`config.mk`:
```
export PLATFORM = ihp-sg13g2
export DESIGN_NAME = calc_sequencer
export DESIGN_NICKNAME = d
export VERILOG_FILES = /design/src/rtl/calc_sequencer.sv
export SDC_FILE = /design/constraint.sdc
export NUM_CORES = 1
export LEC_CHECK = 0
export ABC_CLOCK_PERIOD_IN_PS = 1600
export BUFFER_PORTS_ARGS = -buffer_cell sg13g2_buf_4
export CORE_UTILIZATION = 45
export CTS_CLUSTER_SIZE = 5
export DETAILED_ROUTE_END_ITERATION = 8
export GPL_ROUTABILITY_DRIVEN = 0
export PLACE_DENSITY_LB_ADDON = 0.12
export SYNTH_ARGS = -nofsm -noshare
export SYNTH_HDL_FRONTEND = slang
export SYNTH_SLANG_ARGS = --single-unit
```
`constraint.sdc`:
```
create_clock -name i_clk -period 1.6 [get_ports i_clk]
set_clock_uncertainty 0.1 [all_clocks]
set_input_delay 0 -clock i_clk [delete_from_list [all_inputs] [get_ports i_clk]]
set_output_delay 0 -clock i_clk [all_outputs]
set_load 0.05 [all_outputs]
```
`src/rtl/calc_sequencer.sv`:
```
// Fetch/decode/execute controller for the 8-bit calculator datapath.
// Owns PC and IR, slices the instruction word and pulses the register-file write.
module calc_sequencer #(
    parameter int                   PC_W      = 11,
    parameter int                   INSTR_W   = 14,
    parameter logic [INSTR_W-1:0]   HALT_WORD = '1,
    parameter logic [PC_W-1:0]      PC_LAST   = '1,
    parameter int                   CNT_W     = 16
) (
    input  logic               i_clk,
    input  logic               i_reset,
    input  logic               i_start,
    input  logic               i_step_mode,
    input  logic               i_step,
    input  logic [INSTR_W-1:0] i_instruction,
    output logic [PC_W-1:0]    o_pc_addr,
    output logic [1:0]         o_alu_ctrl,
    output logic [3:0]         o_addr_a,
    output logic [3:0]         o_addr_b,
    output logic [3:0]         o_addr_d,
    output logic               o_rf_we,
    output logic               o_busy,
    output logic               o_done,
    output logic [CNT_W-1:0]   o_instr_count
);

    // state  | meaning
    // IDLE   | after reset, waiting for start
    // FETCH  | latch instruction at pc into ir
    // DECODE | ir stable; halt word detected here
    // EXEC   | rf_we high, result written, pc/count advance
    // PAUSE  | single-step wait for step
    // HALT   | done; pc and count held until restart
    typedef enum logic [2:0] {
        S_IDLE   = 3'd0,
        S_FETCH  = 3'd1,
        S_DECODE = 3'd2,
        S_EXEC   = 3'd3,
        S_PAUSE  = 3'd4,
        S_HALT   = 3'd5
    } state_t;

    state_t               r_state;
    state_t               w_next;
    logic [PC_W-1:0]      r_pc;
    logic [INSTR_W-1:0]   r_ir;
    logic [CNT_W-1:0]     r_cnt;

    always_comb begin
        w_next = r_state;
        case (r_state)
            S_IDLE:   if (i_start) w_next = S_FETCH;
            S_FETCH:  w_next = S_DECODE;
            S_DECODE: w_next = (r_ir == HALT_WORD) ? S_HALT : S_EXEC;
            S_EXEC: begin
                if (r_pc == PC_LAST)  w_next = S_HALT;
                else if (i_step_mode) w_next = S_PAUSE;
                else                  w_next = S_FETCH;
            end
            S_PAUSE:  if (i_step || !i_step_mode) w_next = S_FETCH;
            S_HALT:   if (i_start) w_next = S_FETCH;
            default:  w_next = S_IDLE;
        endcase
    end

    always_ff @(posedge i_clk) begin
        if (!i_reset) begin
            r_state <= S_IDLE;
            r_pc    <= '0;
            r_ir    <= '0;
            r_cnt   <= '0;
        end else begin
            r_state <= w_next;
            case (r_state)
                S_IDLE, S_HALT: begin
                    if (i_start) begin
                        r_pc  <= '0;
                        r_cnt <= '0;
                    end
                end
                S_FETCH: r_ir <= i_instruction;
                S_EXEC: begin
                    if (r_cnt != {CNT_W{1'b1}}) r_cnt <= r_cnt + CNT_W'(1);
                    // the last address halts in place rather than wrapping to 0
                    if (r_pc != PC_LAST) r_pc <= r_pc + PC_W'(1);
                end
                default: ;
            endcase
        end
    end

    assign o_pc_addr     = r_pc;
    assign o_alu_ctrl    = r_ir[13:12];
    assign o_addr_a      = r_ir[11:8];
    assign o_addr_b      = r_ir[7:4];
    assign o_addr_d      = r_ir[3:0];
    assign o_rf_we       = (r_state == S_EXEC);
    assign o_busy        = (r_state == S_FETCH) || (r_state == S_DECODE) || (r_state == S_EXEC);
    assign o_done        = (r_state == S_HALT);
    assign o_instr_count = r_cnt;

endmodule

```
==> results of run 1 <==
## registers in the layout, indices dropped and copies added (netlist names)
| name | count |
|---|---|
| o_instr_count | 16 |
| o_pc_addr | 11 |
| r_ir | 14 |
| r_state | 3 |
## power breakdown
group,switching (mW),internal (mW)
sequential,0.0221,1.54
clock,0.255,0.214
combinational,0.199,0.175
total,0.476,1.93
## critical path, cell delays in order (launching register included)
cell and delay, ns:
dfrbpq_1 0.19, buf_1 0.15, nand3b_1 0.14, buf_2 0.17, mux2_1 0.16, and2_1 0.08, dlygate4sd3_1 0.36
## layout by cell type, fill, tap and decap left out, types with 2 or more instances in the layout
master | synthesis | routed
nand3_1 | 7 | 7
and2_1 | 17 | 17
dlygate4sd3_1 | 0 | 17
tiehi | 1 | 44
or4_1 | 3 | 3
or2_1 | 2 | 2
xnor2_1 | 3 | 3
nand4_1 | 12 | 12
nor4_1 | 4 | 4
and4_1 | 2 | 2
o21ai_1 | 22 | 22
mux2_1 | 16 | 16
a221oi_1 | 2 | 2
and3_1 | 5 | 5
a22oi_1 | 4 | 4
nand2_1 | 11 | 11
nor2_1 | 20 | 20
nand2b_1 | 4 | 4
buf_4 | 3 | 72
a21oi_1 | 33 | 33
nor2b_1 | 2 | 2
nor3_1 | 11 | 11
inv_1 | 15 | 19
buf_1 | 8 | 26
dfrbpq_1 | 44 | 44
nand3b_1 | 8 | 8
## cell type report
cell class                      count  area, um2  area share (%)
Clock buffer                        9        131            2.15
Clock inverter                      4       21.8           0.358
Inverter                           15       81.6            1.34
Multi-Input combinational cell    191       1980            32.6
Sequential cell                    44       2160            35.5
Tie cell                           44        319            5.25
Timing Repair Buffer              107       1390            22.9
## cell families after synthesis
logic type             after synthesis
other                                1
AO/OA/AOI/OAI                       61
AND/OR/NAND/NOR                    110
buffers and inverters               29
flip-flops                          44
multiplexers                        16
XOR/XNOR                             4
## cells in the mapped netlist, types with 7 or more instances
cell type	instances	area [um2]
buf_1	8	58.1
dfrbpq_1	44	2160
nand3_1	7	63.5
nand4_1	12	131
o21ai_1	22	200
inv_1	15	81.6
nand3b_1	8	102
nand2_1	11	79.8
and2_1	17	154
nor2_1	20	145
nor3_1	11	99.8
a21oi_1	33	299
mux2_1	16	290
## worst max-delay path by stage
stage,startpoint,end,slack (ns),depth (start not counted)
5_1_grt,o_instr_count[1]$_SDFFE_PN0P_,o_instr_count[9]$_SDFFE_PN0P_,0.03,7
2_1_floorplan,o_instr_count[0]$_SDFFE_PN0P_,o_instr_count[2]$_SDFFE_PN0P_,0.09,7
3_5_place_dp,r_state[2]$_SDFFE_PN0P_,o_pc_addr[9]$_SDFFE_PN0P_,0.14,6
3_3_place_gp,r_state[2]$_SDFFE_PN0P_,o_pc_addr[9]$_SDFFE_PN0P_,0.16,6
6_report,r_state[0]$_SDFFE_PN0P_,r_ir[3]$_SDFFE_PN0P_,0.14,6
4_1_cts,r_state[2]$_SDFFE_PN0P_,r_ir[3]$_SDFFE_PN0P_,0.07,6
## per-layer routing
layer,wire length (um),GRT usage (%),vias up
Metal5,0,0,-
Metal4,217,0.238,0
Metal3,3590,10.5,37
Metal2,5160,18.7,967
Metal1,-,-,1229
## per-stage QoR
| stage | area [um2] | util [%] | hold WS [ns] |
|---|---|---|---|
| 2_1_floorplan | 4660 | - | 0.0912 |
| 3_3_place_gp | 5610 | 60.6 | 0.0801 |
| 3_5_place_dp | 5610 | 60.6 | 0.0809 |
| 4_1_cts | 6040 | 65.3 | 0.0864 |
| 5_1_grt | 6080 | 65.7 | 0.116 |
| 6_report | 6080 | 65.7 | 0.103 |
## what timing repair did
item	CTS	global route
endpoints found under the setup margin	0	6
resized for setup	0	1
setup buffers	0	4
hold buffers	17	0
endpoints found under the hold margin	25	0
==> key figures, run 1 <==
Die
  • Tap cells: 0
  • I/O pin count: 63
  • DIE AREA: 0.0178 mm2
  • Die W: 133 um
  • Initial Util: 47.0%
  • Core area: 0.00925 mm2
  • Rows: 25
  • Die Span Y: 133 um

Pwr
  • Lkg Pwr: 235 nW
  • Power per Cell Area: 395 mW/mm2
  • Tot Pwr: 2.40 mW
  • VDD IR max: 0.00309 V

Yosys
  • Netlist Area Pre-Place: 0.00435 mm2
  • Sequential-to-total area share from yosys stat: 49.5%
  • Simple logic cell fraction of the synthesized area: 24.3%
  • Post-synth top flop: dfrbpq_1
  • Synth unique cells: 29
  • Syn Inst Count: 265
  • Compound-cell area share of the yosys netlist: 13.1%
  • Synth Area per Inst: 16.4 um2
  • Yosys warns: 1
  • Xor/xnor share of the synthesized area: 1.33%
  • Synth Register Bits: 44
  • Largest family of logic cells by synthesized area: simple AND/OR/NAND/NOR gates
  • Mux cell area share after synthesis: 6.67%

Timing
  • Final worst slack: 0.141 ns
  • Hold Vio Cnt, Final: 0
  • Tcrit/Tclk final: 91.2%
  • Max-fanout violation count: 0
  • Period minus WS final: 1.46 ns
  • Setup TNS: 0 ns
  • Final count of pins violating max slew: 0
  • FMAX: 685 MHz
  • Setup violations, final: 0
  • Slew @ Worst Pin: 0.322 ns
  • RSZ-0062 raised after global routing: false
  • Worst rel slew slack: 87.1%

Finish
  • Fillers: 482
  • Ant. Diodes: 0
  • NumNets Final: 431
  • Share of layout cells above drive strength 1: 18.1%
  • Synth-to-Final Area Change: 39.6%
  • Final Non-Filler Cells: 414

Worst setup path
  • WS Path Type: flip-flop to flip-flop
  • Worst setup EP type: flip-flop
  • Worst EP required: 1.61 ns
  • Reg2Reg Depth: 6
  • FF-to-FF setup slack: 0.14 ns
  • Arrival time worst endpoint: 1.47 ns
  • Startpoint Class: flip-flop
  • Crit-path max FO: 8
  • R2R Path Start: r_state[0]$_SDFFE_PN0P_
  • Reg2reg end: r_ir[3]$_SDFFE_PN0P_

Global route
  • Vias in the first global route: 2307
  • Largest net degree at the start of global routing: 9
  • Initial antenna violation count: 0
  • First-pass GRT wire length: 14400 um
  • All-Layer GR Usage: 7.11%
  • Overflow left after global routing: 0

Clock network
  • CTS tree: built
  • Cts bufs inserted: 9
  • H-tree depth: 3
  • Clock slew at reported path FFs: 0.04 ns
  • Clk root buf: buf_4
  • Maximum number of buffers from clock root to sink: 2
  • Clock sinks: 44
  • Worst skew pair latency: 0.23 ns

Min path
  • Hold Startpoint: i_step
  • Hold Path Cell Cnt: 6
  • Hold endpoint: r_state[0]$_SDFFE_PN0P_
  • Class of the worst hold path: input port to flip-flop

Flow run
  • MaxCap Viol Count: 0

Routing
  • 1st-iter DRT viols: 151
  • Vias per cell: 5.39
  • Remaining DRCs: 0
  • Drt wl/cell: 21.7 um
  • Routed WL: 8970 um
  • 1st-pass router iterations: 4
  • ANT nets after route: 0
  • DR vias: 2233

Placed design
  • Detailed placement HPWL: 6990 um
  • Count of input and output buffers: 62
  • Placed instance count: 380
  • Pre-CTS setup slack: 0.140 ns

Run status
  • Outcome: finished, final reports clean
Note: power is estimated with default switching activity, not from simulation.
==> run 2, diff against run 1 <==
PLACE_DENSITY = 0.71   (was unset)
PLACE_DENSITY_LB_ADDON = unset   (was 0.12)
SETUP_SLACK_MARGIN = 0.2   (was unset)
==> run 2 against run 1 <==
First-iteration DRC count up 13%. Core utilization up 0.98 points. Sequential share of layout area down 0.11 points. Critical path type unchanged. Largest cell class unchanged. Largest power group unchanged.
==> key figures, run 2 (same netlist as run 1, synthesis figures left out) <==
Worst setup path
  • WS Path Type: flip-flop to flip-flop
  • CP Cell Sequence: and3_1, nand4_1, o21ai_1, nand3_1, and3_1
  • Arrival time worst endpoint: 1.37 ns
  • Worst EP required: 1.63 ns
  • Reg2Reg Depth: 5
  • Largest stage delay, worst path: 0.30 ns
  • Critical path's slowest cell: nand4_1
  • Worst path bufs/invs: 0
  • WP depth: 5
  • Most used cell, CP: and3_1
  • Worst setup EP type: flip-flop
  • Crit-path leading delay family: simple AND/OR/NAND/NOR gates
  • Startpoint Class: flip-flop
  • Crit-path max FO: 8

Timing
  • RSZ-0062 raised after global routing: true
  • Hold Vio Cnt, Final: 0
  • Final count of pins violating max slew: 0
  • Max-fanout violation count: 0
  • Worst rel slew slack: 88.5%
  • Period minus WS final: 1.34 ns
  • FMAX: 744 MHz
  • Setup TNS: 0 ns
  • Setup violations, final: 0
  • Tcrit/Tclk final: 84.0%
  • Slew @ Worst Pin: 0.287 ns

Die
  • Die Span Y: 133 um
  • DIE AREA: 0.0178 mm2
  • Core area: 0.00925 mm2
  • Initial Util: 47.0%
  • I/O pin count: 63
  • Tap cells: 0
  • Die W: 133 um
  • Rows: 25

Global route
  • Largest net degree at the start of global routing: 9
  • Initial antenna violation count: 0
  • All-Layer GR Usage: 7.39%
  • Vias in the first global route: 2290
  • First-pass GRT wire length: 14700 um
  • Overflow left after global routing: 0

Finish
  • Share of layout cells above drive strength 1: 23.0%
  • Max reg flops: 16
  • Fillers: 471
  • Final instance area: 0.00617 mm2
  • Ant. Diodes: 0
  • NumNets Final: 432
  • Multi-input logic area: 0.00202 mm2
  • Commonest non-fill, non-tap cell in the layout: buf_4
  • Most frequent cells in the layout: buf_4, tiehi, a21oi_1
  • Area taken by flip-flops and latches: 0.00218 mm2
  • Synth-to-Final Area Change: 41.7%

Clock network
  • Clock slew at reported path FFs: 0.05 ns
  • Clk root buf: buf_4
  • H-tree depth: 3
  • Worst skew pair latency: 0.23 ns
  • CTS tree: built
  • Maximum number of buffers from clock root to sink: 2
  • Clock sinks: 44
  • Cts bufs inserted: 9

Pwr
  • Lkg Pwr: 233 nW
  • Tot Pwr: 2.43 mW
  • Power per Cell Area: 395 mW/mm2
  • VDD IR max: 0.00336 V

Placed design
  • Count of input and output buffers: 62
  • Placed cell areas: 0.00560 mm2
  • Detailed placement HPWL: 7020 um

Routing
  • ANT nets after route: 0
  • Metal3 wire len: 3830 um
  • Drt wl/cell: 22.5 um
  • DR vias: 2301
  • Metal2 Wirelength: 5310 um
  • Vias per cell: 5.50
  • Remaining DRCs: 0
  • 1st-pass router iterations: 4
  • Routed WL: 9410 um
  • 1st-iter DRT viols: 170
  • Metal4 Wirelength: 271 um

Run status
  • Outcome: finished, final reports clean

Min path
  • Class of the worst hold path: input port to flip-flop
  • Hold Path Cell Cnt: 6

Flow run
  • MaxCap Viol Count: 0
-- run 2: where the power goes --
part           internal [mW]  switching (mW)
sequential              1.54          0.0252
clock                  0.235           0.264
combinational          0.173           0.198
-- run 2: final timing paths --
path / from / end / slack, ns
max: o_pc_addr[0]$_SDFFE_PN0P_ / o_pc_addr[9]$_SDFFE_PN0P_ / 0.26
max reg2reg: o_pc_addr[0]$_SDFFE_PN0P_ / o_pc_addr[9]$_SDFFE_PN0P_ / 0.26
min reg2reg: o_pc_addr[7]$_SDFFE_PN0P_ / o_pc_addr[7]$_SDFFE_PN0P_ / 0.23
min: i_step / r_state[0]$_SDFFE_PN0P_ / 0.06
-- run 2: worst register-to-register path, stage by stage, from the launching register on --
cell and delay (ns):
dfrbpq_1 0.26, and3_1 0.20, nand4_1 0.30, o21ai_1 0.17, nand3_1 0.11, and3_1 0.10
-- run 2: what timing repair did --
action                     CTS  global route
pin swaps                    2             2
hold endpoints to repair    25             0
setup endpoints to repair   19            25
setup buffers                4             6
resized for setup            0             9
hold buffers                17             0
-- run 2: per-stage QoR --
| stage | cells | hold WS (ns) | setup slack, ns | utilization, % |
|---|---|---|---|---|
| floorplan | 308 | 0.0912 | 0.196 | - |
| global placement | 375 | 0.0781 | 0.0972 | 60.5 |
| detailed placement | 375 | 0.0793 | 0.0559 | 60.5 |
| CTS | 412 | 0.0495 | 0.220 | 65.7 |
| global route | 418 | 0.0658 | 0.149 | 66.7 |
| finish | 418 | 0.0612 | 0.256 | 66.7 |
-- run 2: layout make-up --
cell class	instances	area share (%)
inverter	15	1.32
timing repair buffer	108	22.6
clock buffer	12	2.47
sequential	44	35.4
clock inverter	4	0.353
multi-input combinational	191	32.7
tie	44	5.18
-- run 2: per-layer routing --
layer,share of wire [%],up-vias,GRT usage [%]
Metal5,0,-,0
Metal4,2.9,0,0.0530
Metal3,41,56,10.5
Metal2,56,1010,20.3
Metal1,-,1235,-
==> run 3, diff against run 2 <==
ABC_AREA = 1   (was unset)
ABC_CLOCK_PERIOD_IN_PS = 1100   (was 1600)
PLACE_DENSITY = 0.74   (was 0.71)
clock period = 1.1 ns   (was 1.6 ns; I/O delays follow)
==> run 3 against run 2 <==
The run now ends with negative setup slack unresolved. Largest cell class is now non-clock buffers. Critical path depth grew 10. Register-to-register slack got worse by 0.91 ns. Combinational power increased to 5.4 times the previous value. Highest routed layer is now Metal5.
==> key figures, run 3 <==
Finish
  • Max reg flops: 16
  • NumNets Final: 572
  • Core Util, Final: 82.3%
  • Synth-to-Final Area Change: 77.1%
  • Most frequent cells in the layout: buf_1, buf_4, tiehi
  • Fillers: 313
  • Final Non-Filler Cells: 557
  • Share of layout cells above drive strength 1: 36.3%
  • Final instance area: 0.00751 mm2
  • Ant. Diodes: 0
  • Commonest non-fill, non-tap cell in the layout: buf_1

Worst setup path
  • Worst EP required: 1.12 ns
  • Arrival time worst endpoint: 1.77 ns
  • Worst setup EP type: flip-flop
  • R2R Path Start: o_pc_addr[1]$_SDFFE_PN0P_
  • Reg2Reg Depth: 15
  • Crit-path max FO: 4
  • FF-to-FF setup slack: -0.65 ns
  • WS Path Type: flip-flop to flip-flop
  • Startpoint Class: flip-flop
  • Reg2reg end: o_pc_addr[6]$_SDFFE_PN0P_

Global route
  • Initial antenna violation count: 0
  • Largest net degree at the start of global routing: 9
  • Vias in the first global route: 2875
  • All-Layer GR Usage: 9.98%
  • First-pass GRT wire length: 19300 um
  • Overflow left after global routing: 0

Die
  • DIE AREA: 0.0174 mm2
  • Tap cells: 0
  • Initial Util: 46.5%
  • I/O pin count: 63
  • Core area: 0.00912 mm2
  • Die W: 132 um
  • Rows: 25
  • Die Span Y: 132 um

Timing
  • Period minus WS final: 1.75 ns
  • Tcrit/Tclk final: 159%
  • WHS: 0.0513 ns
  • Final count of pins violating max slew: 0
  • RSZ-0062 raised after global routing: true
  • FMAX: 571 MHz
  • Worst rel slew slack: 90.3%
  • Setup violations, final: 29
  • Slew @ Worst Pin: 0.243 ns
  • Max-fanout violation count: 0
  • Final worst slack: -0.652 ns
  • Setup TNS: -16.83 ns
  • Hold Vio Cnt, Final: 0

Routing
  • Metal3 wire len: 4980 um
  • Metal2 Wirelength: 7750 um
  • Metal4 Wirelength: 1400 um
  • 1st-iter DRT viols: 334
  • Routed WL: 14200 um
  • Vias per cell: 5.60
  • 1st-pass router iterations: 5
  • DR vias: 3121
  • Drt wl/cell: 25.4 um
  • ANT nets after route: 0
  • Remaining DRCs: 0

Yosys
  • Most frequent cell after synthesis: dfrbpq_1
  • Synth unique cells: 28
  • Netlist Area Pre-Place: 0.00424 mm2
  • Post-synth top flop: dfrbpq_1
  • Post-synth top cells: dfrbpq_1, inv_1, a21oi_1, nand2_1, o21ai_1
  • Synth Register Bits: 44
  • Synth Area per Inst: 15.1 um2
  • Yosys top cell area share: 50.9%
  • Post-synth top area cell: dfrbpq_1
  • Syn Inst Count: 280
  • Largest cells by area after synthesis: dfrbpq_1, a21oi_1, nand2_1
  • Sequential-to-total area share from yosys stat: 50.9%
  • Yosys warns: 1

Placed design
  • Detailed placement HPWL: 7240 um
  • Placed cell areas: 0.00605 mm2
  • Count of input and output buffers: 62
  • Placed instance count: 455

Min path
  • Class of the worst hold path: input port to flip-flop
  • Hold Startpoint: i_start
  • Hold Path Cell Cnt: 5
  • Hold endpoint: o_instr_count[15]$_SDFFE_PN0P_

Run status
  • Outcome: finished, violations left
  • Violated checks: negative setup slack

Clock network
  • Worst skew pair latency: 0.24 ns
  • Clock sinks: 44
  • CTS tree: built
  • Cts bufs inserted: 9
  • Maximum number of buffers from clock root to sink: 2
  • Clock slew at reported path FFs: 0.05 ns
  • H-tree depth: 3
  • Clk root buf: buf_4

Flow run
  • MaxCap Viol Count: 0

Pwr
  • Lkg Pwr: 179 nW
  • Power per Cell Area: 708 mW/mm2
  • VDD IR max: 0.00705 V
run 3: how the worst max path moves through the flow:
stage | slack [ns] | from | end | cells after the start
3_3_place_gp | -0.40 | o_instr_count[3]$_SDFFE_PN0P_ | o_instr_count[1]$_SDFFE_PN0P_ | 11
5_1_grt | -0.76 | o_instr_count[0]$_SDFFE_PN0P_ | o_instr_count[6]$_SDFFE_PN0P_ | 11
3_5_place_dp | -0.44 | o_instr_count[0]$_SDFFE_PN0P_ | o_instr_count[1]$_SDFFE_PN0P_ | 11
4_1_cts | -0.45 | o_instr_count[0]$_SDFFE_PN0P_ | o_instr_count[0]$_SDFFE_PN0P_ | 11
6_report | -0.65 | o_pc_addr[1]$_SDFFE_PN0P_ | o_pc_addr[6]$_SDFFE_PN0P_ | 15
2_1_floorplan | -0.64 | o_instr_count[1]$_SDFFE_PN0P_ | o_instr_count[14]$_SDFFE_PN0P_ | 11
run 3: worst max-delay path: stages, from the launching register on:
cell and delay, ns:
dfrbpq_2 0.20, nand3_1 0.13, nor2_2 0.10, nand2_2 0.07
nor2b_2 0.08, nand2_2 0.08, nor2_2 0.09, nand2_2 0.07
nor2_2 0.11, nand3_1 0.17, nand2_2 0.10, buf_2 0.11
buf_8 0.07, nor2b_2 0.03, nor2_1 0.08, nor3_1 0.06
run 3: power by group:
part           internal, mW  switching (mW)
sequential             2.45          0.0981
combinational         0.918            1.09
clock                 0.333           0.425
total                  3.70            1.61
run 3: kinds of logic (layout without fill, tap and decap cells):
logic type      count (synthesis)  in the layout  synth area share (%)
simple gates                  113            113                  23.8
buf+inv                        52            286                  8.39
compound gates                 69             69                  16.4
other cells                     1             44                 0.171
flops                          44             44                  50.9
xor+xnor                        1              1                 0.342
run 3: per-layer routing:
layer   share of wire, %  track usage (%)  vias up
Metal3                35             12.2      193
Metal4               9.8            0.867        2
Metal2                55             29.2     1457
Metal5              0.26                0        -
Metal1                 -                -     1469
run 3: repair_timing:
action | CTS | global route
setup buffers | 53 | 18
setup endpoints to repair | 47 | 48
pin swaps | 8 | 17
hold endpoints to repair | 22 | 0
hold buffers | 16 | 0
gates cloned | 0 | 0
gates resized for setup | 48 | 42
run 3: final cells by class:
| cell class | instances | area [um2] | area share, % |
|---|---|---|---|
| clock buffer | 11 | 145 | 1.93 |
| tie | 44 | 319 | 4.25 |
| timing repair buffer | 230 | 2670 | 35.6 |
| multi-input combinational | 183 | 1890 | 25.2 |
| sequential | 44 | 2200 | 29.2 |
| clock inverter | 4 | 21.8 | 0.290 |
| inverter | 41 | 259 | 3.46 |
run 3: through the flow:
stage / total power, mW / setup slack [ns]
3_3_place_gp: 3.85 / -0.401
4_1_cts: 5.03 / -0.446
5_1_grt: 5.50 / -0.760
2_1_floorplan: 3.33 / -0.641
3_5_place_dp: 3.88 / -0.443
6_report: 5.31 / -0.652
